[src/rtl/base_shiftr_sched_pkg.sv]
// ---------------------------------------------------------------------------
// base_shiftr_sched_pkg
// Shared definitions for the down-converting lane scheduler.
//   schedState_e : scheduler state encoding (EMPTY = 0, DRAIN = 1)
//   minU         : unsigned minimum used for lane-count clamping
// ---------------------------------------------------------------------------
package base_shiftr_sched_pkg;

  // EMPTY waits for a wide beat; DRAIN emits it in narrow pieces.
  typedef enum logic {
    EMPTY = 1'b0,
    DRAIN = 1'b1
  } schedState_e;

  // Count arithmetic is done in 32-bit unsigned and truncated by the caller.
  function automatic int unsigned minU(input int unsigned a, input int unsigned b);
    return (a < b) ? a : b;
  endfunction

endpackage

[src/rtl/base_shiftr_enc.sv]
// ---------------------------------------------------------------------------
// base_shiftr_enc
// Lane shifter: presents oways lanes of i_d starting at lane sel, with zero
// lanes shifted in from the top once the input runs out.
// Ports:
//   sel  in   lane offset ($clog2(ways) bits)
//   i_d  in   ways*width input lanes, lane k at [(k+1)*width-1:k*width]
//   o_d  out  oways*width output lanes, lane 0 = input lane sel
// ---------------------------------------------------------------------------
module base_shiftr_enc #(
  parameter int width = 8,
  parameter int ways  = 4,
  parameter int oways = 2,
  localparam int SelW = (ways > 1) ? $clog2(ways) : 1
) (
  input  logic [SelW-1:0]        sel,
  input  logic [ways*width-1:0]  i_d,
  output logic [oways*width-1:0] o_d
);

  logic [ways*width-1:0] shifted;
  int unsigned           shiftAmt;

  // A logical right shift by whole lanes pads the vacated upper lanes with
  // zeros, so lanes beyond the end of the held beat come out as zero.
  always_comb begin
    shiftAmt = int'(sel) * width;
    shifted  = i_d >> shiftAmt;
    o_d      = shifted[oways*width-1:0];
  end

endmodule

[src/rtl/base_shiftr_sched.sv]
// ---------------------------------------------------------------------------
// base_shiftr_sched
// Down-converting lane scheduler: takes one wide beat of up to ways lanes and
// emits it as successive oways-lane beats, with valid/ready on both sides.
// Ports:
//   clk     in   clock, rising edge
//   reset   in   asynchronous active-high reset
//   i_v     in   input beat valid
//   i_r     out  input ready
//   i_d     in   ways*width input lanes
//   i_cnt   in   valid input lanes from lane 0 (values above ways clamp)
//   o_v     out  output beat valid
//   o_r     in   output ready
//   o_d     out  oways*width output lanes, lane 0 = lowest remaining lane
//   o_cnt   out  valid lanes in o_d (1..oways)
//   o_last  out  this output beat completes the held input beat
// ---------------------------------------------------------------------------
module base_shiftr_sched
  import base_shiftr_sched_pkg::*;
#(
  parameter int width      = 8,
  parameter int ways       = 4,
  parameter int oways      = 2,
  parameter int cnt_width  = $clog2(ways + 1),
  parameter int ocnt_width = $clog2(oways + 1)
) (
  input  logic                   clk,
  input  logic                   reset,
  input  logic                   i_v,
  output logic                   i_r,
  input  logic [ways*width-1:0]  i_d,
  input  logic [cnt_width-1:0]   i_cnt,
  output logic                   o_v,
  input  logic                   o_r,
  output logic [oways*width-1:0] o_d,
  output logic [ocnt_width-1:0]  o_cnt,
  output logic                   o_last
);

  localparam int OffW = (ways > 1) ? $clog2(ways) : 1;

  schedState_e            state_q, state_d;
  logic [ways*width-1:0]  holdData_q, holdData_d;
  logic [cnt_width-1:0]   rem_q, rem_d;
  logic [OffW-1:0]        off_q, off_d;

  logic [ways*width-1:0]  loadData;
  logic [cnt_width-1:0]   loadCnt;
  logic [oways*width-1:0] encData;
  logic [ocnt_width-1:0]  outCnt;
  logic                   outLast;
  logic                   draining;
  logic                   inReady;
  logic                   inAccept;

  // The shifter is the whole output datapath; lanes past the valid count
  // are already zero in holdData_q, so no masking is needed on the way out.
  base_shiftr_enc #(
    .width (width),
    .ways  (ways),
    .oways (oways)
  ) u_enc (
    .sel (off_q),
    .i_d (holdData_q),
    .o_d (encData)
  );

  // Prepare an incoming beat for loading: clamp the lane count to ways and
  // zero every lane at or above it, so a partial final output carries zeros
  // in its unused lanes.
  always_comb begin
    loadCnt  = cnt_width'(minU(32'(i_cnt), 32'(ways)));
    loadData = '0;
    for (int k = 0; k < ways; k++) begin
      if (k < int'(loadCnt)) begin
        loadData[k*width +: width] = i_d[k*width +: width];
      end
    end
  end

  // Output-side view of the held beat. Ready is held low while reset is
  // asserted and otherwise allows a new beat to slip in on the same cycle
  // the last piece of the current beat leaves, which removes the bubble.
  always_comb begin
    draining = (state_q == DRAIN);
    outCnt   = ocnt_width'(minU(32'(rem_q), 32'(oways)));
    outLast  = (int'(rem_q) <= oways);
    inReady  = ~reset & ((state_q == EMPTY) | (draining & o_r & outLast));
    inAccept = i_v & inReady;

    o_v    = draining;
    i_r    = inReady;
    o_d    = draining ? encData : '0;
    o_cnt  = draining ? outCnt : '0;
    o_last = draining & outLast;
  end

  // Next-state logic. A zero-count beat is consumed without producing any
  // output. In DRAIN, a non-final accepted output steps the lane offset;
  // the final one either reloads from a waiting beat or returns to EMPTY.
  always_comb begin
    state_d    = state_q;
    holdData_d = holdData_q;
    rem_d      = rem_q;
    off_d      = off_q;
    unique case (state_q)
      EMPTY: begin
        if (inAccept && (i_cnt != '0)) begin
          holdData_d = loadData;
          rem_d      = loadCnt;
          off_d      = '0;
          state_d    = DRAIN;
        end
      end
      DRAIN: begin
        if (o_r) begin
          if (!outLast) begin
            off_d = off_q + OffW'(oways);
            rem_d = rem_q - cnt_width'(oways);
          end else if (inAccept && (i_cnt != '0)) begin
            holdData_d = loadData;
            rem_d      = loadCnt;
            off_d      = '0;
          end else begin
            rem_d   = '0;
            off_d   = '0;
            state_d = EMPTY;
          end
        end
      end
      default: state_d = EMPTY;
    endcase
  end

  // State register; reset discards any held beat immediately.
  always_ff @(posedge clk or posedge reset) begin
    if (reset) begin
      state_q    <= EMPTY;
      holdData_q <= '0;
      rem_q      <= '0;
      off_q      <= '0;
    end else begin
      state_q    <= state_d;
      holdData_q <= holdData_d;
      rem_q      <= rem_d;
      off_q      <= off_d;
    end
  end

endmodule

[config.mk]
export PLATFORM = asap7
export DESIGN_NAME = base_shiftr_sched
export DESIGN_NICKNAME = d
export VERILOG_FILES = /design/src/rtl/base_shiftr_sched_pkg.sv /design/src/rtl/base_shiftr_enc.sv /design/src/rtl/base_shiftr_sched.sv
export SDC_FILE = /design/constraint.sdc
export NUM_CORES = 1
export LEC_CHECK = 0
export BUFFER_PORTS_ARGS = -buffer_cell BUFx4_ASAP7_75t_R
export CORE_AREA = 1.5 1.5 11.5 11.7
export CORNER = BC
export DETAILED_ROUTE_END_ITERATION = 7
export DIE_AREA = 0 0 13 13.2
export GPL_ROUTABILITY_DRIVEN = 0
export PLACE_DENSITY_LB_ADDON = 0.05
export SLEW_MARGIN = 20
export SYNTH_ARGS = -nofsm -noshare
export SYNTH_HDL_FRONTEND = slang
export SYNTH_SLANG_ARGS = --single-unit
[constraint.sdc]
# times in ps, capacitances in fF
create_clock -name clk -period 260 [get_ports clk]
set_input_delay 39 -clock clk [delete_from_list [all_inputs] [get_ports clk]]
set_output_delay 39 -clock clk [all_outputs]
set_load 2 [all_outputs]
Word level (Yosys, flattened, before mapping)
Cells that the tools add are included.

Output and inout port bits: 21. Logic and storage cells: 54. Bits in registers: 38. Input port bits: 39.

Mux-type cells: 25. Order comparisons: 7. Add/sub/neg operators: 2. Reductions and logical operators: 4. Eq/ne operators: 3. Shift operators: 1. Bitwise operators: 8.

Operator list (number): 32-bit two-way mux (3); 32-bit one-hot mux with 2 select lines (1); 8-bit two-way mux (4); 32-bit by 5-bit right shift with 16-bit output (1); 16-bit two-way mux (1); 3-bit two-way mux (5); 2-bit two-way mux (5); 1-bit by 3-bit < comparator with 1-bit output (first input constant) (2); 2-bit by 3-bit < comparator with 1-bit output (first input constant) (2); 3-bit one-hot mux with 2 select lines (1); 1-bit bitwise AND (5); 2-bit by 1-bit != test with 1-bit output (second input constant) (2); 2-bit one-hot mux with 2 select lines (1); 2-bit AND reduction (2); 3-bit by 2-bit less-or-equal comparator with 1-bit output (second input constant) (1); 3-bit by 2-bit < comparator with 1-bit output (second input constant) (1); 3-bit < comparator (second input constant) (1); 1-bit two-way mux (3); 3-bit nonzero test (1); 3-bit by 2-bit subtractor with 3-bit output (second input constant) (1); 2-bit adder (second input constant) (1); 2-bit != test (second input constant) (1); 1-bit NOT (2); 1-bit one-hot mux with 2 select lines (1); 2 further kinds (2).

Depth between registers and ports, before layout
Gate-level depths: netlist (run 1).

Depth after elaboration: 10. Gate-level depth with buffers: 7. Mapped depth without buffers: 4.

Cells and area by module
A second synthesis (run 1) with hierarchy kept.

Cells, all modules: 254. Area total of the unflattened synthesis: 33.840 µm².

Modules (own cells, without submodules): base_shiftr_sched (area each 27.294 µm², times used 1, cells an instance 199); base_shiftr_enc (area each 6.546 µm², times used 1, cells an instance 55).

Worst setup path before layout (run 1)
OpenSTA, ideal clock, no wires.

Kind: in2reg. Start point: in reset. End point: reg rem_q[0]. Cell stages on the path: 6. Required time: 245.1 ps. Slack: 6.0 ps. Setup time: 14.9 ps. Arrival time: 239.1 ps. Path through: INVx1 -> OA211x2 -> BUFx6f -> BUFx12f -> OAI21x1 -> AO32x1.

Word-level cells in the longest chain between the ends: 8. Elaborated cells between the ends (all ways): 10.

Ends and longest elaborated chain: start, declared (RTL line base_shiftr_sched.sv:28) `input logic reset,`; 1-bit NOT * (RTL line base_shiftr_sched.sv:88) `inReady = ~reset & ((state_q == EMPTY) | (draining & o_r & outLast));`; 1-bit bitwise AND * (RTL line base_shiftr_sched.sv:88); 1-bit bitwise AND * (RTL line base_shiftr_sched.sv:89) `inAccept = i_v & inReady;`; 1-bit logical AND * (RTL line base_shiftr_sched.sv:108, base_shiftr_sched.sv:120); 3-bit two-way mux (RTL line base_shiftr_sched.sv:120) `end else if (inAccept && (i_cnt != '0)) begin`; 3-bit two-way mux (RTL line base_shiftr_sched.sv:117) `if (!outLast) begin`; 3-bit two-way mux (RTL line base_shiftr_sched.sv:116) `if (o_r) begin`; 3-bit one-hot mux with 2 select lines (RTL line base_shiftr_sched.sv:106) `unique case (state_q)`; end signal, assigned (RTL line base_shiftr_sched.sv:145) `rem_q <= rem_d;`; end, declared (RTL line base_shiftr_sched.sv:44) `logic [cnt_width-1:0] rem_q, rem_d;`.

Mark *: on every way between the ends. The rest lies on a longest branch, timed or not. The select of a mux whose other input is x is not followed. A chain may end at the register's enable or synchronous reset.

Worst setup path in the final report (run 1)
Start point: reg state_q (netlist: o_v). End point: out o_d[0].

Word-level cells in the longest chain between the ends: 1.

Ends and longest elaborated chain: start, declared (RTL line base_shiftr_sched.sv:42) `schedState_e state_q, state_d;`; start signal, assigned (RTL line base_shiftr_sched.sv:143) `state_q <= state_d;`; 16-bit two-way mux (RTL line base_shiftr_sched.sv:93) `o_d = draining ? encData : '0;`; end, declared (RTL line base_shiftr_sched.sv:35) `output logic [oways*width-1:0] o_d,`.

No other way between the ends.

==> results of run 1 <==
==> placed cells by master (no fill, tap or decap), types with 2 or more instances in the layout <==
cell	instances
BUFx4	59
DFFASRHQNx1	37
TIEHIx1	37
AO21x1	33
INVx1	30
AND3x1	25
OA211x2	19
NAND2x1	19
NOR2x1	9
BUFx3	6
BUFx2	5
AND4x1	3
AO32x1	3
AND2x2	2
AOI21x1	2
OR2x2	2
==> cell type report <==
class | instances | area share
Tap cell | 74 | 0.0561
Multi-Input combinational cell | 125 | 0.313
Inverter | 30 | 0.0341
Tie cell | 37 | 0.0421
Clock buffer | 6 | 0.0155
Timing Repair Buffer | 66 | 0.174
Sequential cell | 37 | 0.365
==> power by group through the flow <==
stage	combinational [mW]	clock, mW	sequential (mW)
floorplan	0.360	0	0.331
global placement	0.481	0	0.336
detailed placement	0.481	0	0.336
CTS	0.483	0.124	0.331
global route	0.506	0.131	0.335
finish	0.476	0.121	0.330
==> cells by family after synthesis <==
group | count (synthesis) | synth area share
AO/OA/AOI/OAI | 62 | 0.217
buffers and inverters | 47 | 0.108
flip-flops | 37 | 0.479
other | 1 | 0.00149
AND/OR/NAND/NOR | 63 | 0.194
==> flip-flops by register name, summed over array words and instances, names as in the netlist <==
register,cells
holdData_q,32
off_q,1
rem_q,3
o_v,1
==> per-stage QoR <==
stage               utilization  worst slack, ps  hold slack [ps]  total power [mW]  std cells
floorplan                     -             5.97             41.9             0.691        246
global placement          0.381             47.3             47.8             0.817        369
detailed placement        0.381             45.6             47.6             0.818        369
CTS                       0.387             12.1             14.9             0.938        375
global route              0.387             5.02             12.7             0.973        375
finish                    0.387             18.5             16.5             0.927        375
==> per-layer routing <==
layer  part of all wire  global-route usage  vias up
M7                    0                   0        -
M6                    0                   0        0
M5                0.051              0.0203        0
M4                0.074              0.0193       37
M3                 0.45              0.0959       95
M2                 0.42               0.122     1178
M1                    -                   -      849
==> worst paths after layout <==
path / start / endpoint / slack, ps / depth (start not counted)
worst max register to register: rem_q[1]$_DFFE_PP0P_ / rem_q[0]$_DFFE_PP0P_ / 47 / 5
worst max-delay path: o_v$_DFF_PP0_ / o_d[0] / 18 / 3
max in group asynchronous: reset / holdData_q[3]$_DFFE_PP0P_ / 197 / 3
min in group asynchronous: reset / holdData_q[21]$_DFFE_PP0P_ / 39 / 3
worst min register to register: holdData_q[28]$_DFFE_PP0P_ / holdData_q[28]$_DFFE_PP0P_ / 48 / 2
worst min-delay path: i_d[4] / holdData_q[4]$_DFFE_PP0P_ / 16 / 2
==> Yosys cell counts <==
cell type	number
BUFx6f	4
OAI21x1	1
BUFx4f	3
AO221x1	1
NAND2x2	1
BUFx12f	1
AO21x2	1
NAND2x1	19
OA211x2	19
BUFx2	8
TIEHIx1	1
AO21x1	33
NOR2x1	9
OR3x1	1
INVx1	30
AND4x1	3
DFFASRHQNx1	37
BUFx3	1
AND2x2	2
OA31x2	1
NOR3x1	1
AND3x1	25
OA21x2	1
OR2x2	2
AOI21x1	2
AO32x1	3
==> impl_metrics.env, run 1 <==
export IMPL_status="completed"
export IMPL_netlist_instances=210
export IMPL_seqPwrFrac=0.356
export IMPL_final_hold_violation_count=0
export IMPL_io_pins=60
export IMPL_yosysSeqAreaShare=0.479
export IMPL_crit_path_start_kind="register"
export IMPL_power_frac_clock=0.130
export IMPL_rsz0062_at_grt="no"
export IMPL_post_route_period_util=0.929
export IMPL_report_final_slew_viol_count=0
export IMPL_synth_avg_cell_area_um2=0.140
export IMPL_grt_pass1_vias=2187
export IMPL_p_leak_nw=18.7
export IMPL_cts_tree="built"
export IMPL_coreArea_um2=99.3
export IMPL_cp_cell_sequence="INVx1 -> OA211x2 -> BUFx4"
export IMPL_vias=2159
export IMPL_setup_violations=0
export IMPL_drtAntennaViolNets=0
export IMPL_finClkSkew_ps=2.86
export IMPL_max_freq_mhz=4140
export IMPL_synth_area_top_cells="DFFASRHQNx1 (48%), AO21x1 (9.9%), OA211x2 (7.6%)"
export IMPL_irDropWorstVdd_mv=4.50
export IMPL_grt_max_degree=38
export IMPL_multi_input_area_um2=12.1
export IMPL_fillers=551
export IMPL_post_drt_wl_per_cell_um=1.89
export IMPL_cts_resized_gates=0
export IMPL_cts_hold_fix_buffers=0
export IMPL_critPathKind="reg -> out"
export IMPL_clockRootBuffer="BUFx2"
export IMPL_drt_wl_total_um=707
export IMPL_combPwrFrac=0.514
export IMPL_layout_drive_gt1_share=0.329
export IMPL_synth_top_area_frac=0.479
export IMPL_vias_per_cell=5.76
export IMPL_core_rowCount=37
export IMPL_grt_overflow_total=0
export IMPL_m4WireLength_um=52
export IMPL_crit_arrival_ps=203
export IMPL_drtIter0Drc=73
export IMPL_die_h_um=13.2
export IMPL_yosysWarnings=1
export IMPL_start_util=0.295
export IMPL_min_period_ps=242
export IMPL_grt_first_pass_wirelength_um=1140
export IMPL_crit_family="buffers and inverters"
export IMPL_cts_max_level=2
export IMPL_endpoint_kind="primary output"
export IMPL_routed_wl_m3_um=319
export IMPL_dieWidth_um=13
export IMPL_ff_latch_area_um2=14.0
export IMPL_post_cts_setup_buffers=0
export IMPL_postPlaceCellArea_um2=37.9
export IMPL_crit_slowest_cell="OA211x2"
export IMPL_fin_setup_tns_ps=0
export IMPL_cts_buffers_inserted=5
export IMPL_worstMarginPinSlew_ps=105
export IMPL_cts_buffer_depth=2
export IMPL_synthesis_area_um2=29.3
export IMPL_drc=0
export IMPL_drt_m2_wl_um=298
export IMPL_synth_seq_cells=37
export IMPL_final_cell_area_um2=38.5
export IMPL_worst_ep_required_time_ps=221
export IMPL_grt_total_usage=0.0523
export IMPL_area_delta_synth_final_pct=31.2
export IMPL_p_sw_mw=0.338
export IMPL_clock_latency_ps=38
export IMPL_path_clk_slew_ps=24
export IMPL_worstPathMaxFanout=22
export IMPL_dr_pass1_iters=4
export IMPL_pwr_density_cell_nw_per_um2=24100
export IMPL_cp_slowest_stage_delay_ps=52
export IMPL_ys_types=26
export IMPL_path_buf_inv=2
export IMPL_cap_violations=0
export IMPL_slew_headroom=0.672
export IMPL_die_area_um2=172
export IMPL_intPower_mw=0.589
export IMPL_dp_hpwl_um=515
export IMPL_yosys_area_top_type="DFFASRHQNx1"
export IMPL_nets=341
export IMPL_numPortBuffers=59
export IMPL_cts_sinks=37
export IMPL_worstHoldPathType="in -> reg"
export IMPL_swShare=0.364
export IMPL_antennaDiodeCount=0
Power figures use the tool's default switching activity.
==> run 2: changes to the inputs <==
--- a/config.mk
+++ b/config.mk
@@ -6,10 +6,10 @@
 export NUM_CORES = 1
 export LEC_CHECK = 0
 export BUFFER_PORTS_ARGS = -buffer_cell BUFx4_ASAP7_75t_R
-export CORE_AREA = 1.5 1.5 11.5 11.7
+export CORE_AREA = 1 1 9 9.2
 export CORNER = BC
 export DETAILED_ROUTE_END_ITERATION = 7
-export DIE_AREA = 0 0 13 13.2
+export DIE_AREA = 0 0 10 10.2
 export GPL_ROUTABILITY_DRIVEN = 0
 export PLACE_DENSITY_LB_ADDON = 0.05
 export SLEW_MARGIN = 20
==> impl_metrics.env, run 2 (synthesis results as in run 1) <==
export IMPL_report_final_slew_viol_count=0
export IMPL_regToRegSetupSlack_ps=41
export IMPL_pre_cts_slack_ps=45.1
export IMPL_final_cell_mix="BUFx4 (59), DFFASRHQNx1 (37), TIEHIx1 (37)"
export IMPL_cap_violations=0
export IMPL_crit_path_start_kind="register"
export IMPL_die_area_um2=102
export IMPL_top_regs="holdData_q: 32 flops, rem_q: 3 flops"
export IMPL_fillers=376
export IMPL_irDropWorstVdd_mv=4.59
export IMPL_clock_latency_ps=39
export IMPL_min_period_ps=244
export IMPL_rr_worst_depth=5
export IMPL_r2r_start="rem_q[2]$_DFFE_PP0P_"
export IMPL_fin_setup_tns_ps=0
export IMPL_setup_violations=0
export IMPL_drt_wl_total_um=609
export IMPL_fin_ws_ps=15.9
export IMPL_drtAntennaViolNets=0
export IMPL_layout_drive_gt1_share=0.331
export IMPL_endpoint_kind="primary output"
export IMPL_die_h_um=10.2
export IMPL_post_drt_wl_per_cell_um=1.68
export IMPL_worst_ep_required_time_ps=221
export IMPL_grt_pass1_vias=2111
export IMPL_r2r_end="rem_q[2]$_DFFE_PP0P_"
export IMPL_area_delta_synth_final_pct=29.7
export IMPL_max_freq_mhz=4100
export IMPL_finClkSkew_ps=3.05
export IMPL_dp_hpwl_um=430
export IMPL_post_cts_setup_buffers=0
export IMPL_nets=340
export IMPL_antennaDiodeCount=0
export IMPL_dr_pass1_iters=4
export IMPL_vias_per_cell=6.19
export IMPL_post_route_period_util=0.939
export IMPL_cts_max_level=2
export IMPL_grt_overflow_total=0
export IMPL_slew_headroom=0.668
export IMPL_cts_buffer_depth=2
export IMPL_core_rowCount=30
export IMPL_cts_hold_fix_buffers=0
export IMPL_dieWidth_um=10
export IMPL_coreArea_um2=64.3
export IMPL_path_clk_slew_ps=26
export IMPL_start_util=0.456
export IMPL_layout_commonest_cell="BUFx4"
export IMPL_worstPathMaxFanout=22
export IMPL_vias=2240
export IMPL_worstMarginPinSlew_ps=106
export IMPL_top_register="holdData_q"
export IMPL_hold_path_cell_count=2
export IMPL_rsz0062_at_grt="no"
export IMPL_io_pins=60
export IMPL_status="completed"
export IMPL_grt_max_degree=38
export IMPL_cts_buffers_inserted=5
export IMPL_final_hold_violation_count=0
export IMPL_grt_total_usage=0.0766
export IMPL_largest_register_ffs=32
export IMPL_cts_tree="built"
export IMPL_drc=0
export IMPL_hold_end="holdData_q[6]$_DFFE_PP0P_"
export IMPL_totalPowerFinal_mw=0.921
export IMPL_fin_util=0.591
export IMPL_min_from="i_d[6]"
export IMPL_grt_first_pass_wirelength_um=973
export IMPL_cts_resized_gates=0
export IMPL_cts_sinks=37
export IMPL_drtIter0Drc=35
export IMPL_crit_arrival_ps=205
export IMPL_numPortBuffers=59
export IMPL_critPathKind="reg -> out"
export IMPL_p_leak_nw=18.5
export IMPL_pwr_density_cell_nw_per_um2=24200
export IMPL_worstHoldPathType="in -> reg"
export IMPL_clockRootBuffer="BUFx2"
-- run 2: cell types whose count changed in the layout (fill, tap and decap cells not counted) --
cell,delta
INVx3,+1
BUFx6f,-1
BUFx8,+1
BUFx2,+1
BUFx12,-1
-- run 2: how the worst max path moves through the flow --
stage	from	to	slack [ps]	cells after the start
floorplan	reset	rem_q[0]$_DFFE_PP0P_	6	6
global route	o_v$_DFF_PP0_	o_d[1]	7	3
detailed placement	rem_q[2]$_DFFE_PP0P_	rem_q[2]$_DFFE_PP0P_	45	5
global placement	rem_q[2]$_DFFE_PP0P_	rem_q[2]$_DFFE_PP0P_	49	5
CTS	o_v$_DFF_PP0_	o_d[0]	14	3
finish	o_v$_DFF_PP0_	o_d[1]	16	3
-- run 2: area by class of cell --
cell class | count | area (µm²) | area share
flip-flops and latches | 37 | 14.0 | 0.369
tie cells | 37 | 1.62 | 0.0426
clock buffers | 7 | 0.612 | 0.0161
repair buffers | 65 | 6.55 | 0.172
well taps | 60 | 1.75 | 0.0460
multi-input cells | 125 | 12.1 | 0.317
clock inverters | 1 | 0.0729 | 0.00192
inverters | 30 | 1.31 | 0.0345
-- run 2: metrics by stage --
step / hold WS, ps / area, µm² / cells
after CTS: 14.2 / 38.0 / 362
final: 14.8 / 38.0 / 362
after global routing: 12.0 / 38.0 / 362
after floorplan: 41.9 / 30.9 / 246
after global placement: 47.2 / 37.3 / 354
after detailed placement: 47.2 / 37.3 / 354
-- run 2: per-layer routing --
metal  share of wire  wire, µm  global-route usage  up-vias
M7                 0         0                   0        -
M4             0.099        60              0.0280       43
M3              0.47       285               0.149      159
M6                 0         0                   0        0
M5             0.059        36              0.0313        0
M2              0.37       227               0.168     1189
M1                 -         -                   -      849
-- run 2: worst max-delay path: stages (launching register included) --
cell and delay [ps]:
DFFASRHQNx1 46, INVx1 44, OA211x2 52, BUFx4 20
-- run 2: report_power, final --
| part | switching (mW) | total (mW) | internal (mW) |
|---|---|---|---|
| Combinational | 0.213 | 0.461 | 0.249 |
| Sequential | 0.0526 | 0.337 | 0.284 |
| Clock | 0.0731 | 0.123 | 0.0502 |
| Total | 0.338 | 0.921 | 0.583 |
==> run 3: changes to the inputs <==
--- a/config.mk
+++ b/config.mk
@@ -6,13 +6,14 @@
 export NUM_CORES = 1
 export LEC_CHECK = 0
 export BUFFER_PORTS_ARGS = -buffer_cell BUFx4_ASAP7_75t_R
-export CORE_AREA = 1 1 9 9.2
+export CAP_MARGIN = 20
+export CORE_AREA = 1 1 8.5 8.7
 export CORNER = BC
 export DETAILED_ROUTE_END_ITERATION = 7
-export DIE_AREA = 0 0 10 10.2
+export DIE_AREA = 0 0 9.5 9.7
 export GPL_ROUTABILITY_DRIVEN = 0
 export PLACE_DENSITY_LB_ADDON = 0.05
-export SLEW_MARGIN = 20
+export SLEW_MARGIN = 10
 export SYNTH_ARGS = -nofsm -noshare
 export SYNTH_HDL_FRONTEND = slang
 export SYNTH_SLANG_ARGS = --single-unit
==> constraint.sdc (replaced) <==
# times in ps, capacitances in fF
create_clock -name clk -period 250 [get_ports clk]
set_input_delay 37.5 -clock clk [delete_from_list [all_inputs] [get_ports clk]]
set_output_delay 37.5 -clock clk [all_outputs]
set_load 2 [all_outputs]
==> impl_metrics.env, run 3 (synthesis results as in run 1) <==
export IMPL_status="completed"
export IMPL_drtIter0Drc=47
export IMPL_routed_wl_m3_um=289
export IMPL_crit_slowest_cell="OA211x2"
export IMPL_layout_commonest_cell="BUFx4"
export IMPL_irDropWorstVdd_mv=6.60
export IMPL_crit_path_start_kind="register"
export IMPL_endpoint_kind="primary output"
export IMPL_cp_cell_sequence="INVx1 -> OA211x2 -> BUFx4"
export IMPL_postPlaceCellArea_um2=37.3
export IMPL_nets=340
export IMPL_start_util=0.520
export IMPL_cts_max_level=2
export IMPL_min_period_ps=239
export IMPL_grt_first_pass_wirelength_um=990
export IMPL_layout_drive_gt1_share=0.334
export IMPL_fin_setup_tns_ps=0
export IMPL_cts_sinks=37
export IMPL_grt_pass1_vias=2144
export IMPL_area_delta_synth_final_pct=30.3
export IMPL_top_regs="holdData_q: 32 flops, rem_q: 3 flops"
export IMPL_clock_latency_ps=40
export IMPL_worstHoldPathType="in -> reg"
export IMPL_drc=0
export IMPL_m4WireLength_um=63
export IMPL_report_final_slew_viol_count=0
export IMPL_dr_max_layer_used="M5"
export IMPL_top_register="holdData_q"
export IMPL_vias_per_cell=6.23
export IMPL_drt_m2_wl_um=214
export IMPL_cts_buffers_inserted=5
export IMPL_dieWidth_um=9.50
export IMPL_antennaDiodeCount=0
export IMPL_dr_pass1_iters=4
export IMPL_cts_tree="built"
export IMPL_post_drt_wl_per_cell_um=1.70
export IMPL_worstPathMaxFanout=22
export IMPL_worst_ep_required_time_ps=213
export IMPL_coreArea_um2=56.3
export IMPL_cts_resized_gates=0
export IMPL_final_hold_violation_count=0
export IMPL_post_route_period_util=0.957
export IMPL_cts_hold_fix_buffers=0
export IMPL_slew_headroom=0.678
export IMPL_clockRootBuffer="BUFx2"
export IMPL_cap_violations=0
export IMPL_final_cell_mix="BUFx4 (59), DFFASRHQNx1 (37), TIEHIx1 (37)"
export IMPL_crit_family="buffers and inverters"
export IMPL_worstMarginPinSlew_ps=103
export IMPL_die_h_um=9.70
export IMPL_path_buf_inv=2
export IMPL_p_leak_nw=18.9
export IMPL_numPortBuffers=59
export IMPL_final_cell_area_um2=38.2
export IMPL_critPathKind="reg -> out"
export IMPL_io_pins=60
export IMPL_grt_overflow_total=0
export IMPL_rsz0062_at_grt="no"
export IMPL_post_cts_setup_buffers=0
export IMPL_vias=2230
export IMPL_setup_violations=0
export IMPL_drt_wl_total_um=607
export IMPL_grt_total_usage=0.0834
export IMPL_pwr_density_cell_nw_per_um2=26200
export IMPL_largest_register_ffs=32
export IMPL_grt_max_degree=38
export IMPL_cp_slowest_stage_delay_ps=52
export IMPL_core_rowCount=28
export IMPL_die_area_um2=92.2
export IMPL_drtAntennaViolNets=0
export IMPL_path_clk_slew_ps=28
export IMPL_cts_buffer_depth=2
export IMPL_crit_arrival_ps=202
export IMPL_max_freq_mhz=4180
export IMPL_dp_hpwl_um=432
export IMPL_finClkSkew_ps=4.59
-- run 3: stage by stage --
step / util / hold WS [ps] / setup slack, ps / cells / total power [mW]
3_5_place_dp: 0.661 / 47.6 / 41.6 / 350 / 0.843
2_1_floorplan: - / 40.4 / 50.2 / 246 / 0.718
6_report: 0.678 / 12.4 / 10.7 / 358 / 1.00
3_3_place_gp: 0.661 / 47.5 / 42.9 / 350 / 0.841
4_1_cts: 0.678 / 12.4 / 9.61 / 358 / 1.00
5_1_grt: 0.678 / 10.7 / 2.16 / 358 / 1.03
-- run 3: metal layers --
layer	up-vias	track usage
M5	0	0.0386
M3	158	0.157
M7	-	0
M2	1177	0.183
M1	849	-
M6	0	0
M4	46	0.0329
-- run 3: cell type report --
class / count / area [µm²]
clock buffers: 7 / 0.831
clock inverters: 1 / 0.0875
fillers: 311 / 18.2
inverters: 30 / 1.33
multi-input cells: 125 / 12.1
flip-flops and latches: 37 / 14.0
well taps: 56 / 1.63
tie cells: 37 / 1.62
repair buffers: 65 / 6.60
-- run 3: final timing paths --
| kind | end | cells after the start | startpoint | slack (ps) |
|---|---|---|---|---|
| hold reg to reg | holdData_q[30]$_DFFE_PP0P_ | 2 | holdData_q[30]$_DFFE_PP0P_ | 48 |
| setup / recovery | o_d[1] | 3 | o_v$_DFF_PP0_ | 11 |
| max in group asynchronous | holdData_q[18]$_DFFE_PP0P_ | 3 | reset | 199 |
| setup reg to reg | holdData_q[16]$_DFFE_PP0P_ | 5 | rem_q[1]$_DFFE_PP0P_ | 42 |
| hold / removal | holdData_q[3]$_DFFE_PP0P_ | 2 | i_d[3] | 12 |
| min in group asynchronous | holdData_q[13]$_DFFE_PP0P_ | 3 | reset | 33 |
-- run 3: power by group --
part	total [mW]	internal [mW]	switching (mW)	leakage [nW]
Clock	0.163	0.0837	0.0789	0.739
Sequential	0.350	0.295	0.0542	4.10
Combinational	0.488	0.262	0.226	14.1
